## config.mk

```make
export PLATFORM = asap7
export DESIGN_NAME = alu_seq_flat
export DESIGN_NICKNAME = d
export VERILOG_FILES = /design/src/rtl/alu_seq_if.sv /design/src/rtl/alu_seq.sv /design/src/flat_wrapper.sv
export SDC_FILE = /design/constraint.sdc
export NUM_CORES = 1
export LEC_CHECK = 0
export ABC_AREA = 1
export BUFFER_PORTS_ARGS = -buffer_cell BUFx2_ASAP7_75t_R
export CAP_MARGIN = 10
export CORE_MARGIN = 1
export CORE_UTILIZATION = 50
export CORNER = WC
export CTS_CLUSTER_DIAMETER = 5
export DETAILED_ROUTE_END_ITERATION = 12
export PLACE_DENSITY = 0.79
export SLEW_MARGIN = 30
export SYNTH_ARGS = -nofsm -noshare
export SYNTH_HDL_FRONTEND = slang
export SYNTH_SLANG_ARGS = --single-unit
```

## constraint.sdc

```tcl
# times in ps, capacitances in fF
create_clock -name clk -period 1803 [get_ports clk]
set_input_delay 270.45 -clock clk [delete_from_list [all_inputs] [get_ports clk]]
set_output_delay 270.45 -clock clk [all_outputs]
set_load 0.5 [all_outputs]
```

## src/rtl/alu_seq_if.sv

```systemverilog
// Handshake and operand bundle between the control FSM and the multi-cycle ALU.
// The master issues ops; the slave (ALU) returns status, result and flags.
interface alu_seq_if #(
  parameter int WIDTH = 16,
  parameter int CNT_W = $clog2(WIDTH)
);
  logic             start;
  logic [1:0]       block_sel;
  logic [1:0]       block_func;
  logic             byte_op;
  logic             carry_in;
  logic [CNT_W-1:0] shamt;
  logic [WIDTH-1:0] src_a;
  logic [WIDTH-1:0] src_b;
  logic             busy;
  logic             done;
  logic [WIDTH-1:0] result;
  logic             carry;
  logic             zero;
  logic             neg;
  logic             ovf;

  modport master (
    output start, block_sel, block_func, byte_op,
    output carry_in, shamt, src_a, src_b,
    input  busy, done, result, carry, zero, neg, ovf
  );

  modport slave (
    input  start, block_sel, block_func, byte_op,
    input  carry_in, shamt, src_a, src_b,
    output busy, done, result, carry, zero, neg, ovf
  );
endinterface

```

## src/rtl/alu_seq.sv

```systemverilog
// Multi-cycle XMakina ALU: arith, logic, bit-serial shifter and move blocks.
// Operands latch on accept; result and flags register when the op completes.
module alu_seq #(
  parameter int WIDTH = 16,
  parameter int CNT_W = $clog2(WIDTH)
) (
  input  logic     clk,
  input  logic     rst_n,
  alu_seq_if.slave bus
);
  typedef enum logic [1:0] {IDLE, SHIFT, DONE} state_t;

  state_t           state, state_n;
  logic [WIDTH-1:0] a_q, w_q, w_n;
  logic [1:0]       sel_q, func_q;
  logic             byte_q, c_q, c_n;
  logic [CNT_W-1:0] cnt_q;
  logic             done_q;
  logic [WIDTH-1:0] res_q;
  logic             c_f, z_f, n_f, v_f;
  logic             accept, is_shift;

  assign accept   = (state == IDLE) && bus.start;
  assign is_shift = (bus.block_sel == 2'd2)
                 && (bus.block_func != 2'd2)
                 && (bus.shamt != '0);

  always_comb begin
    state_n = state;
    case (state)
      IDLE:  if (accept) state_n = is_shift ? SHIFT : DONE;
      SHIFT: if (cnt_q == CNT_W'(1)) state_n = DONE;
      DONE:  state_n = IDLE;
      default: state_n = IDLE;
    endcase
  end

  // One bit per cycle; byte ops keep w_q[WIDTH-1:8] untouched.
  always_comb begin
    w_n = w_q;
    c_n = c_q;
    unique case (1'b1)
      func_q == 2'd0: begin
        c_n = w_q[0];
        if (byte_q) w_n[7:0] = {w_q[7], w_q[7:1]};
        else        w_n = {w_q[WIDTH-1], w_q[WIDTH-1:1]};
      end
      func_q == 2'd1: begin
        c_n = w_q[0];
        if (byte_q) w_n[7:0] = {c_q, w_q[7:1]};
        else        w_n = {c_q, w_q[WIDTH-1:1]};
      end
      func_q == 2'd3: begin
        if (byte_q) begin
          c_n      = w_q[7];
          w_n[7:0] = {w_q[6:0], 1'b0};
        end else begin
          c_n = w_q[WIDTH-1];
          w_n = {w_q[WIDTH-2:0], 1'b0};
        end
      end
      default: ;
    endcase
  end

  logic [WIDTH-1:0] op_a, lg, mv, r;
  logic [WIDTH:0]   sum_w;
  logic [8:0]       sum_b;
  logic             ci, cr, vr, nr, zr, be, upd;

  always_comb begin
    op_a  = func_q[1] ? ~a_q : a_q;
    ci    = func_q[0] ? c_q : func_q[1];
    sum_w = {1'b0, w_q} + {1'b0, op_a} + {{WIDTH{1'b0}}, ci};
    sum_b = {1'b0, w_q[7:0]} + {1'b0, op_a[7:0]} + {8'd0, ci};
    lg    = w_q;
    mv    = a_q;
    r     = w_q;
    cr    = 1'b0;
    vr    = 1'b0;
    be    = byte_q;
    upd   = 1'b1;
    case (func_q)
      2'd0: lg = w_q ^ a_q;
      2'd1: lg = w_q & a_q;
      2'd2: lg = w_q & ~a_q;
      default: lg = w_q | a_q;
    endcase
    case (func_q)
      2'd0: mv = a_q;
      2'd1: mv = {{(WIDTH-8){1'b0}}, a_q[7:0]};
      2'd2: mv = {{(WIDTH-8){a_q[7]}}, a_q[7:0]};
      default: mv[15:0] = {a_q[7:0], a_q[15:8]};
    endcase
    case (sel_q)
      2'd0: begin
        if (byte_q) begin
          r  = {w_q[WIDTH-1:8], sum_b[7:0]};
          cr = sum_b[8];
          vr = (w_q[7] == op_a[7]) && (sum_b[7] != w_q[7]);
        end else begin
          r  = sum_w[WIDTH-1:0];
          cr = sum_w[WIDTH];
          vr = (w_q[WIDTH-1] == op_a[WIDTH-1])
            && (sum_w[WIDTH-1] != w_q[WIDTH-1]);
        end
      end
      2'd1: r = byte_q ? {w_q[WIDTH-1:8], lg[7:0]} : lg;
      2'd2: begin
        cr = c_q;
        if (func_q == 2'd2) begin
          r  = {{(WIDTH-8){w_q[7]}}, w_q[7:0]};
          be = 1'b0;
        end
      end
      default: begin
        r   = mv;
        be  = 1'b0;
        upd = 1'b0;
      end
    endcase
    nr = be ? r[7] : r[WIDTH-1];
    zr = be ? (r[7:0] == 8'd0) : (r == '0);
  end

  always_ff @(posedge clk or negedge rst_n) begin
    if (!rst_n) begin
      state  <= IDLE;
      done_q <= 1'b0;
      res_q  <= '0;
      c_f    <= 1'b0;
      z_f    <= 1'b0;
      n_f    <= 1'b0;
      v_f    <= 1'b0;
      a_q    <= '0;
      w_q    <= '0;
      sel_q  <= 2'd0;
      func_q <= 2'd0;
      byte_q <= 1'b0;
      c_q    <= 1'b0;
      cnt_q  <= '0;
    end else begin
      state  <= state_n;
      done_q <= (state == DONE);
      if (accept) begin
        a_q    <= bus.src_a;
        w_q    <= bus.src_b;
        sel_q  <= bus.block_sel;
        func_q <= bus.block_func;
        byte_q <= bus.byte_op;
        c_q    <= bus.carry_in;
        cnt_q  <= bus.shamt;
      end else if (state == SHIFT) begin
        w_q   <= w_n;
        c_q   <= c_n;
        cnt_q <= cnt_q - CNT_W'(1);
      end
      if (state == DONE) begin
        res_q <= r;
        if (upd) begin
          c_f <= cr;
          z_f <= zr;
          n_f <= nr;
          v_f <= vr;
        end
      end
    end
  end

  assign bus.busy   = (state != IDLE);
  assign bus.done   = done_q;
  assign bus.result = res_q;
  assign bus.carry  = c_f;
  assign bus.zero   = z_f;
  assign bus.neg    = n_f;
  assign bus.ovf    = v_f;
endmodule

```

## src/flat_wrapper.sv

```systemverilog
// flat-port wrapper written by rule: the top's interface ports become plain ports
module alu_seq_flat 
#(
  parameter int WIDTH = 16,
  parameter int CNT_W = $clog2(WIDTH)
)
  (clk, rst_n, bus_start, bus_block_sel, bus_block_func, bus_byte_op, bus_carry_in, bus_shamt, bus_src_a, bus_src_b, bus_busy, bus_done, bus_result, bus_carry, bus_zero, bus_neg, bus_ovf);
  alu_seq_if #(.WIDTH(WIDTH), .CNT_W(CNT_W)) bus_i ();
  input  logic clk;
  input  logic rst_n;
  input wire logic [$bits(bus_i.start)-1:0] bus_start;
  input wire logic [$bits(bus_i.block_sel)-1:0] bus_block_sel;
  input wire logic [$bits(bus_i.block_func)-1:0] bus_block_func;
  input wire logic [$bits(bus_i.byte_op)-1:0] bus_byte_op;
  input wire logic [$bits(bus_i.carry_in)-1:0] bus_carry_in;
  input wire logic [$bits(bus_i.shamt)-1:0] bus_shamt;
  input wire logic [$bits(bus_i.src_a)-1:0] bus_src_a;
  input wire logic [$bits(bus_i.src_b)-1:0] bus_src_b;
  output wire logic [$bits(bus_i.busy)-1:0] bus_busy;
  output wire logic [$bits(bus_i.done)-1:0] bus_done;
  output wire logic [$bits(bus_i.result)-1:0] bus_result;
  output wire logic [$bits(bus_i.carry)-1:0] bus_carry;
  output wire logic [$bits(bus_i.zero)-1:0] bus_zero;
  output wire logic [$bits(bus_i.neg)-1:0] bus_neg;
  output wire logic [$bits(bus_i.ovf)-1:0] bus_ovf;
  assign bus_i.start = bus_start;
  assign bus_i.block_sel = bus_block_sel;
  assign bus_i.block_func = bus_block_func;
  assign bus_i.byte_op = bus_byte_op;
  assign bus_i.carry_in = bus_carry_in;
  assign bus_i.shamt = bus_shamt;
  assign bus_i.src_a = bus_src_a;
  assign bus_i.src_b = bus_src_b;
  assign bus_busy = bus_i.busy;
  assign bus_done = bus_i.done;
  assign bus_result = bus_i.result;
  assign bus_carry = bus_i.carry;
  assign bus_zero = bus_i.zero;
  assign bus_neg = bus_i.neg;
  assign bus_ovf = bus_i.ovf;
  alu_seq #(.WIDTH(WIDTH), .CNT_W(CNT_W)) u_core (.clk(clk), .rst_n(rst_n), .bus(bus_i));
endmodule
```

==> results.cfg, run 1 <==
[status]
status = completed

[global_routing]
grt_max_degree = 41
first_global_vias = 6644
grt.total_usage = 0.106
grt_pass1_wl_um = 3330
overflow = 0

[routing]
wirelength_um = 2100
wl_m4_um = 288
wl_per_cell_um = 2.06
drt_iter0_drc = 153
m2_length_um = 760
drc = 0
m3_length_um = 999
firstDrtPassIters = 4
vias = 7361
avgViaCountPerCell = 7.22
ant_nets = 0

[finish]
final_common_cell = AO21x1
drive_gt1_frac = 0.233
n_antenna_cell = 0
n_fill_cell = 1043
nets = 962
final_cell_mix = AO21x1 (121), INVx1 (117), NOR2x1 (117)
fin_area_sq_um = 103
syn2layout_area_growth_pct = 9.95

[clocking]
cts_buffers = 9
clock_path_buffers = 2
clock_sinks = 65
cts_resized = 0
cts_tree = done
htree_levels = 3
clk_root_buffer_cell = BUFx4
cts_setup_buffers = 0
cts-hold-fix-buffers = 0
clkSlewWorstSetupHoldPaths_ps = 35
clk_latency_ps = 95

[die]
core_area_sq_um = 184
io_pins = 67
start_util = 0.508
die_x_um = 15.7
num_rows = 50
dieArea_sq_um = 246
die_y_um = 15.7

[sta]
tightest_slew_ps = 213
setup_viol = 0
hold_viol_final = 0
finalCritPeriodShare = 0.486
finalCriticalPeriod_ps = 876
rsz0062_at_grt = no
fin_tns_setup_ps = 0
relSlewSlack = 0.333
finClkSkew_ps = 7.59
drv_slew = 0
max_clock_freq_ghz = 1.14

[placement]
hpwl_um = 1660
dpl-instance-area_sq_um = 101
portBuffers = 66
place_congestion = 0.593

[logic_synthesis]
ys_ff_latch = 65
syn-instance-count = 812
ys_warn_count = 1
synth.distinct_cells = 40
ys_async_sr_fraction = 1.00
yosysSeqAreaShare = 0.263
ys.flop_type = DFFASRHQNx1
syn_avg_cell_area_sq_um = 0.115
syn_area_sq_um = 93.7

[pwr]
powerDensity_nw_per_um2 = 3290
leakagePower_nw = 965
ir_worst_vdd_uv = 899
power_w = 0.000339

[worst_hold_path]
min_path_type = register to register

[critical_path]
startpoint_type = register
cp.arrival_ps = 939
crit_type = register to register
cp_max_fo = 11
worstPathRequired_ps = 1866
crit_path_end_kind = register

[run]
max_cap_viol_count = 0
-- registers in the layout (all words and copies together), names as in the netlist --
| signal | count |
|---|---|
| u_core.c_q | 1 |
| u_core.cnt_q | 4 |
| u_core.sel_q | 2 |
| u_core.bus.carry | 1 |
| u_core.w_q | 16 |
| u_core.bus.done | 1 |
| u_core.func_q | 2 |
| u_core.bus.neg | 1 |
| u_core.byte_q | 1 |
| u_core.state | 2 |
| u_core.bus.result | 16 |
| u_core.bus.zero | 1 |
| u_core.a_q | 16 |
| u_core.bus.ovf | 1 |
-- worst paths after layout --
check | startpoint | end | slack, ps | depth (start not counted)
setup / recovery | u_core.func_q[0]$_DFFE_PN0P_ | u_core.bus.zero$_DFFE_PN0P_ | 927 | 18
hold / removal | u_core.bus.neg$_DFFE_PN0P_ | u_core.bus.neg$_DFFE_PN0P_ | 83 | 1
setup reg to reg | u_core.func_q[0]$_DFFE_PN0P_ | u_core.bus.zero$_DFFE_PN0P_ | 927 | 18
hold reg to reg | u_core.bus.neg$_DFFE_PN0P_ | u_core.bus.neg$_DFFE_PN0P_ | 83 | 1
max in group asynchronous | rst_n | u_core.w_q[9]$_DFFE_PN0P_ | 1419 | 2
min in group asynchronous | rst_n | u_core.w_q[2]$_DFFE_PN0P_ | 200 | 1
-- synth_stat cells (all sizes together), types with 4 or more instances --
cell type	instances	share of area
BUF	45	0.040
AOI21	42	0.052
AND2	19	0.018
OR2	4	0.0037
AND3	23	0.022
AO21	121	0.11
OR3	21	0.020
NAND3	6	0.010
INV	123	0.058
OA21	39	0.042
OA211	12	0.015
OAI22	4	0.0062
DFFASRHQN	65	0.26
AO32	10	0.012
NOR2	122	0.12
OAI21	30	0.037
NAND2	54	0.053
XOR2	31	0.053
AND4	4	0.0044
OA22	4	0.0062
AO221	15	0.023
-- cell type report --
class	count	area, sq um	share of cell area
inverter	123	5.47	0.0530
timing repair buffer	73	5.37	0.0521
multi-input combinational	578	59.9	0.581
tap	100	2.92	0.0283
clock buffer	12	1.40	0.0136
tie	65	2.84	0.0276
sequential	65	24.6	0.239
clock inverter	4	0.598	0.00580
-- through the flow --
step,setup WS (ps),std cells,utilization,hold slack (ps)
CTS,928,1020,0.559,83.3
detailed placement,938,1004,0.548,83.8
global route,889,1020,0.559,86.4
finish,927,1020,0.559,82.5
global placement,951,1004,0.548,83.1
floorplan,965,876,-,79.5
-- per-layer routing --
metal	share of wire	vias to the layer above	global-route usage
M1	-	2829	-
M2	0.36	3924	0.256
M3	0.48	569	0.209
M4	0.14	39	0.0257
M5	0.023	0	0.0238
M6	0	0	0
M7	0	-	0
-- kinds of logic (layout without fill, tap and decap cells) --
kind of cell,Yosys count,after routing,synth area share
XOR/XNOR,34,34,0.0588
buffers and inverters,168,212,0.0983
AO/OA/AOI/OAI,284,284,0.321
AND/OR/NAND/NOR,258,258,0.255
other,1,65,0.000467
flip-flops,65,65,0.263
adder cells (fa/ha/maj),2,2,0.00435
-- critical path, stage by stage (launching register included) --
cell and delay [ps]:
DFFASRHQNx1 164, INVx1 48, NOR2x1 83, AO21x1 62, FAx1 59, INVx1 40
FAx1 66, INVx1 32, NAND3x1 40, OAI21x1 35, NAND3x1 38, INVx1 22
OAI21x1 23, NAND3x1 18, AOI21x1 30, NAND2x1 20, NOR2x1 23, AOI21x1 19
OAI21x1 18
-- report_power, final --
part | internal, W | switching [W]
clock | 0.0000121 | 0.0000131
combinational | 0.000106 | 0.000141
sequential | 0.0000490 | 0.0000177
Power figures use the tool's default switching activity.
==> run 2: changes to the inputs <==
--- a/config.mk
+++ b/config.mk
@@ -13,7 +13,7 @@
 export CORNER = WC
 export CTS_CLUSTER_DIAMETER = 5
 export DETAILED_ROUTE_END_ITERATION = 12
-export PLACE_DENSITY = 0.79
+export PLACE_DENSITY = 0.81
 export SLEW_MARGIN = 30
 export SYNTH_ARGS = -nofsm -noshare
 export SYNTH_HDL_FRONTEND = slang
==> constraint.sdc (replaced) <==
# times in ps, capacitances in fF
create_clock -name clk -period 785 [get_ports clk]
set_input_delay 117.75 -clock clk [delete_from_list [all_inputs] [get_ports clk]]
set_output_delay 117.75 -clock clk [all_outputs]
set_load 0.5 [all_outputs]
==> run 2 against run 1 <==
Total power up 130%; worst setup slack worse by 880 ps; critical path depth unchanged; count of clock-buffer cells in the layout down 1; non-clock buffer count up 11; die area unchanged; register-to-register slack worse by 880 ps; first-iteration DRC count up 32%.
==> results.cfg, run 2 (same netlist as run 1, synthesis figures left out) <==
[clocking]
clock_sinks = 65
clk_root_buffer_cell = BUFx4
htree_levels = 3
cts_buffers = 9
cts-hold-fix-buffers = 0
clk_latency_ps = 96
cts_setup_buffers = 0
cts_resized = 0
clkSlewWorstSetupHoldPaths_ps = 36
cts_tree = done
clock_path_buffers = 2

[critical_path]
cp_max_fo = 9
cp.arrival_ps = 807
crit_path_end_kind = register
slowest_delay_ps = 104
rrSetupSlack_ps = 43
worstPathRequired_ps = 850
crit_type = register to register
crit_slowest_cell = DFFASRHQNx1
reg2reg_to = u_core.bus.zero$_DFFE_PN0P_
path_cells = INVx2, NOR2x1, AO21x1, FAx1, INVx1, FAx1, INVx1, NAND3x1, OAI21x1, NAND3x1, INVx1, OAI21x1, NAND3x1, AOI21x1, NAND2x1, NOR2x1, AOI21x1, OAI21x1
startpoint_type = register
reg2regPathDepth = 18
r2r-start = u_core.func_q[0]$_DFFE_PN0P_

[finish]
nets = 973
final_common_cell = AO21x1
drive_gt1_frac = 0.242
n_fill_cell = 1004
syn2layout_area_growth_pct = 11.4
multi_input_area_sq_um = 59.9
final_cell_mix = AO21x1 (121), INVx1 (117), NOR2x1 (117)
regArea_sq_um = 24.6
n_antenna_cell = 0

[sta]
hold_viol_final = 0
finalCriticalPeriod_ps = 742
tightest_slew_ps = 213
drv_slew = 0
finClkSkew_ps = 7.70
fin_tns_setup_ps = 0
finalCritPeriodShare = 0.945
relSlewSlack = 0.334
setup_viol = 0
hold_ws_ps = 14.0
rsz0062_at_grt = no
max_clock_freq_ghz = 1.35

[routing]
wirelength_um = 2080
vias = 7411
wl_m4_um = 296
firstDrtPassIters = 4
m2_length_um = 752
ant_nets = 0
wl_per_cell_um = 2.01
m3_length_um = 981
avgViaCountPerCell = 7.19
drc = 0
drt_iter0_drc = 202

[global_routing]
grt_pass1_wl_um = 3300
first_global_vias = 6557
grt_max_degree = 47
grt.total_usage = 0.105
overflow = 0

[die]
start_util = 0.508
die_y_um = 15.7
io_pins = 67
dieArea_sq_um = 246
die_x_um = 15.7
num_rows = 50
core_area_sq_um = 184

[placement]
hpwl_um = 1670
portBuffers = 66
place_congestion = 0.644

[run]
max_cap_viol_count = 0

[status]
status = completed

[pwr]
ir_worst_vdd_uv = 2320
leakagePower_nw = 992
powerDensity_nw_per_um2 = 7470

[worst_hold_path]
min_path_type = input port to asynchronous set/reset pin
[run 2: cell count changes in the layout (fill, tap and decap cells not counted), moves of 2 or more]
cell    previous run  this run
BUFx3              3         1
BUFx6f             0         2
BUFx2             71        77
BUFx8              0         2
[run 2: cell type report]
class	instances	area share
clock buffers	11	0.0121
clock inverters	5	0.00628
inverters	123	0.0523
multi-input cells	578	0.573
flip-flops and latches	65	0.236
well taps	100	0.0279
tie cells	65	0.0272
repair buffers	84	0.0652
[run 2: power breakdown]
part	switching, W	internal, W	leakage [nW]	total, W
combinational	0.000325	0.000246	815	0.000572
sequential	0.0000399	0.000113	148	0.000153
clock	0.0000302	0.0000255	28.6	0.0000557
total	0.000395	0.000384	992	0.000780
[run 2: metrics by stage]
step / util / power [W] / instance area, sq um / std cells / setup slack [ps]
after floorplan: - / 0.000655 / 96.8 / 876 / 3.90
after global placement: 0.550 / 0.000714 / 101 / 1009 / 68.6
after detailed placement: 0.551 / 0.000720 / 102 / 1011 / 54.8
after CTS: 0.562 / 0.000776 / 104 / 1027 / 46.5
after global routing: 0.566 / 0.000813 / 104 / 1031 / 11.5
final: 0.566 / 0.000780 / 104 / 1031 / 42.8
[run 2: metal layers]
layer	part of all wire	GRT usage
M7	0	0
M5	0.022	0.0230
M4	0.14	0.0305
M3	0.47	0.200
M6	0	0
M2	0.36	0.258
[run 2: worst max-delay path, delay by kind of cell (launching register included)]
family / cells / cell delay (ps)
buffers and inverters: 4 / 141
flip-flops: 1 / 104
AND/OR/NAND/NOR: 6 / 165
adder cells (fa/ha/maj): 2 / 128
AO/OA/AOI/OAI: 6 / 171
[run 2: worst max-delay path by stage]
stage               slack [ps]                          end  cells past startpoint                    startpoint
finish                      43  u_core.bus.zero$_DFFE_PN0P_                     18  u_core.func_q[0]$_DFFE_PN0P_
global route                12  u_core.bus.zero$_DFFE_PN0P_                     18  u_core.func_q[0]$_DFFE_PN0P_
CTS                         46  u_core.bus.zero$_DFFE_PN0P_                     18  u_core.func_q[0]$_DFFE_PN0P_
detailed placement          55  u_core.bus.zero$_DFFE_PN0P_                     18  u_core.func_q[0]$_DFFE_PN0P_
global placement            69  u_core.bus.zero$_DFFE_PN0P_                     18  u_core.func_q[0]$_DFFE_PN0P_
floorplan                    4  u_core.bus.zero$_DFFE_PN0P_                     21  u_core.func_q[0]$_DFFE_PN0P_
==> run 3: changes to the inputs <==
--- a/config.mk
+++ b/config.mk
@@ -5,9 +5,9 @@
 export SDC_FILE = /design/constraint.sdc
 export NUM_CORES = 1
 export LEC_CHECK = 0
-export ABC_AREA = 1
+export ABC_AREA = 0
 export BUFFER_PORTS_ARGS = -buffer_cell BUFx2_ASAP7_75t_R
-export CAP_MARGIN = 10
+export CAP_MARGIN = 20
 export CORE_MARGIN = 1
 export CORE_UTILIZATION = 50
 export CORNER = WC
==> constraint.sdc (replaced) <==
# times in ps, capacitances in fF
create_clock -name clk -period 785 [get_ports clk]
set_input_delay 117.75 -clock clk [delete_from_list [all_inputs] [get_ports clk]]
set_output_delay 117.75 -clock clk [all_outputs]
set_load 2 [all_outputs]
==> run 3 against run 2 <==
The run now ends with setup timing unresolved; synthesized cell count is 5.5% higher; non-clock buffer count increased by 38; synthesized area grew 9.8%; global-route usage rose by 0.45 points; via count rose by 12%; worst setup slack got worse by 53 ps; worst hold slack gained 27 ps; first-iteration DRC count rose by 59%; die area is 8.6% higher; cell count rose by 5.2%; utilization fell by 0.40 points; design area grew 8.2%; critical endpoint unchanged; largest cell class unchanged.
==> results.cfg, run 3 <==
[die]
dieArea_sq_um = 267
core_area_sq_um = 201
die_x_um = 16.4
die_y_um = 16.4
start_util = 0.513
num_rows = 52
io_pins = 67

[critical_path]
worstPathRequired_ps = 847
cp.arrival_ps = 857
rrSetupSlack_ps = -10
cp_max_fo = 4
startpoint = u_core.func_q[1]$_DFFE_PN0P_
r2r-start = u_core.func_q[1]$_DFFE_PN0P_
startpoint_type = register
crit_type = register to register
crit_path_end_kind = register
reg2regPathDepth = 15
reg2reg_to = u_core.bus.zero$_DFFE_PN0P_

[logic_synthesis]
ys_warn_count = 1
ys_ff_latch = 65
ys_async_sr_fraction = 1.00
synth_area_leaders = DFFASRHQNx1 (24%), AO21x1 (9.2%), AND2x2 (6.3%), NAND2x1 (5.4%), OA21x2 (5.3%)
ys.flop_type = DFFASRHQNx1
synth.most_common_cell = AO21x1
synth_top_cell_by_area = DFFASRHQNx1
yosysSeqAreaShare = 0.239
synth.distinct_cells = 47
synth_top_area_frac = 0.239
syn_area_sq_um = 103
synthTopCellsByCount = AO21x1 (108), INVx1 (78), AND2x2 (74), DFFASRHQNx1 (65), NAND2x1 (63)
syn-instance-count = 857
syn_avg_cell_area_sq_um = 0.120

[clocking]
clk_root_buffer_cell = BUFx4
htree_levels = 3
clock_sinks = 65
cts_resized = 0
cts_buffers = 9
cts_tree = done
clock_path_buffers = 2
cts_setup_buffers = 0
clkSlewWorstSetupHoldPaths_ps = 33
cts-hold-fix-buffers = 0
clk_latency_ps = 94

[sta]
hold_viol_final = 0
finClkSkew_ps = 6.97
finalCriticalPeriod_ps = 795
relSlewSlack = 0.364
max_clock_freq_ghz = 1.26
finalCritPeriodShare = 1.01
tightest_slew_ps = 204
setup_viol = 1
drv_slew = 0
setup_ws_ps = -10.0
rsz0062_at_grt = yes

[finish]
final_common_cell = BUFx2
syn2layout_area_growth_pct = 9.71
nets = 1025
drive_gt1_frac = 0.402
final_cell_mix = BUFx2 (116), AO21x1 (108), INVx1 (78)
instances_no_fill = 1085
n_antenna_cell = 0

[routing]
drc = 0
wl_per_cell_um = 2.20
avgViaCountPerCell = 7.63
m3_length_um = 1130
drt_iter0_drc = 322
m2_length_um = 866
wirelength_um = 2380
vias = 8274
ant_nets = 0
wl_m4_um = 352
firstDrtPassIters = 4

[placement]
hpwl_um = 1870
place_congestion = 0.602
place_inst = 1071
portBuffers = 66

[global_routing]
grt_pass1_wl_um = 3760
grt.total_usage = 0.109
grt_max_degree = 60
first_global_vias = 7319
overflow = 0

[status]
status = complete, but fails checks
violations = setup timing

[run]
max_cap_viol_count = 0

[worst_hold_path]
min_path_type = input port to asynchronous set/reset pin
==> run 3: cell count changes in the layout (fill, tap and decap cells not counted), sizes merged, moves of 14 or more <==
cell	delta
BUF	+38
INV	-44
OAI21	-18
XOR2	-19
XNOR2	+34
OR2	+15
OA211	+22
OR3	+18
NOR2	-100
AND2	+56
OA21	+14
==> run 3: area by class of cell <==
cell class / instances / area (sq um)
Inverter: 80 / 3.53
Timing Repair Buffer: 122 / 9.08
Tap cell: 104 / 3.03
Multi-Input combinational cell: 635 / 68.5
Clock inverter: 3 / 0.219
Fill cell: 1100 / 87.9
Tie cell: 65 / 2.84
Sequential cell: 65 / 24.6
Clock buffer: 11 / 1.17
==> run 3: how the worst max path moves through the flow <==
stage | to | slack, ps
floorplan | u_core.bus.zero$_DFFE_PN0P_ | -152
global placement | u_core.bus.zero$_DFFE_PN0P_ | 14
detailed placement | u_core.bus.zero$_DFFE_PN0P_ | 2
CTS | u_core.bus.zero$_DFFE_PN0P_ | -6
global route | u_core.bus.zero$_DFFE_PN0P_ | -31
finish | u_core.bus.zero$_DFFE_PN0P_ | -10
==> run 3: logic make-up (layout without fill, tap and decap cells) <==
family,after synthesis,count (layout),share of synthesized area
AND/OR/NAND/NOR,282,282,0.251
other,1,65,0.000425
adder cells (fa/ha/maj),4,4,0.00651
flip-flops,65,65,0.239
AO/OA/AOI/OAI,300,300,0.330
buffers and inverters,156,216,0.0954
XOR/XNOR,49,49,0.0770
==> run 3: layer usage <==
metal  GRT usage  vias up  share of wire
M7             0        -              0
M1             -     3150              -
M3         0.209      643           0.47
M6             0        0              0
M2         0.269     4444           0.36
M4        0.0356       37           0.15
M5        0.0202        0          0.015
==> run 3: critical path: stages, from the launching register on <==
cell,delay [ps]
DFFASRHQNx1,117
NAND2x1,38
OA21x2,41
FAx1,33
INVx1,32
FAx1,51
XOR2x2,65
XNOR2x2,55
NAND2x1,15
OA211x2,46
AND4x1,42
OA211x2,40
AND4x1,50
AND4x1,48
AND5x1,56
AO31x2,32
==> run 3: per-stage QoR <==
step | TNS (ps) | cell area [sq um] | worst slack, ps | util | hold WS (ps)
floorplan | -576 | 107 | -152 | - | 79.6
global placement | 0 | 112 | 13.6 | 0.555 | 83.5
detailed placement | 0 | 112 | 2.26 | 0.555 | 84.6
CTS | -5.65 | 113 | -5.65 | 0.562 | 42.5
global route | -31.1 | 113 | -31.1 | 0.562 | 39.5
finish | -10.0 | 113 | -10.0 | 0.562 | 41.0
Power of run 3 is left out: the tool's default activity adds up to more than one toggle a clock period on the data nets, which glitch-free logic cannot reach.
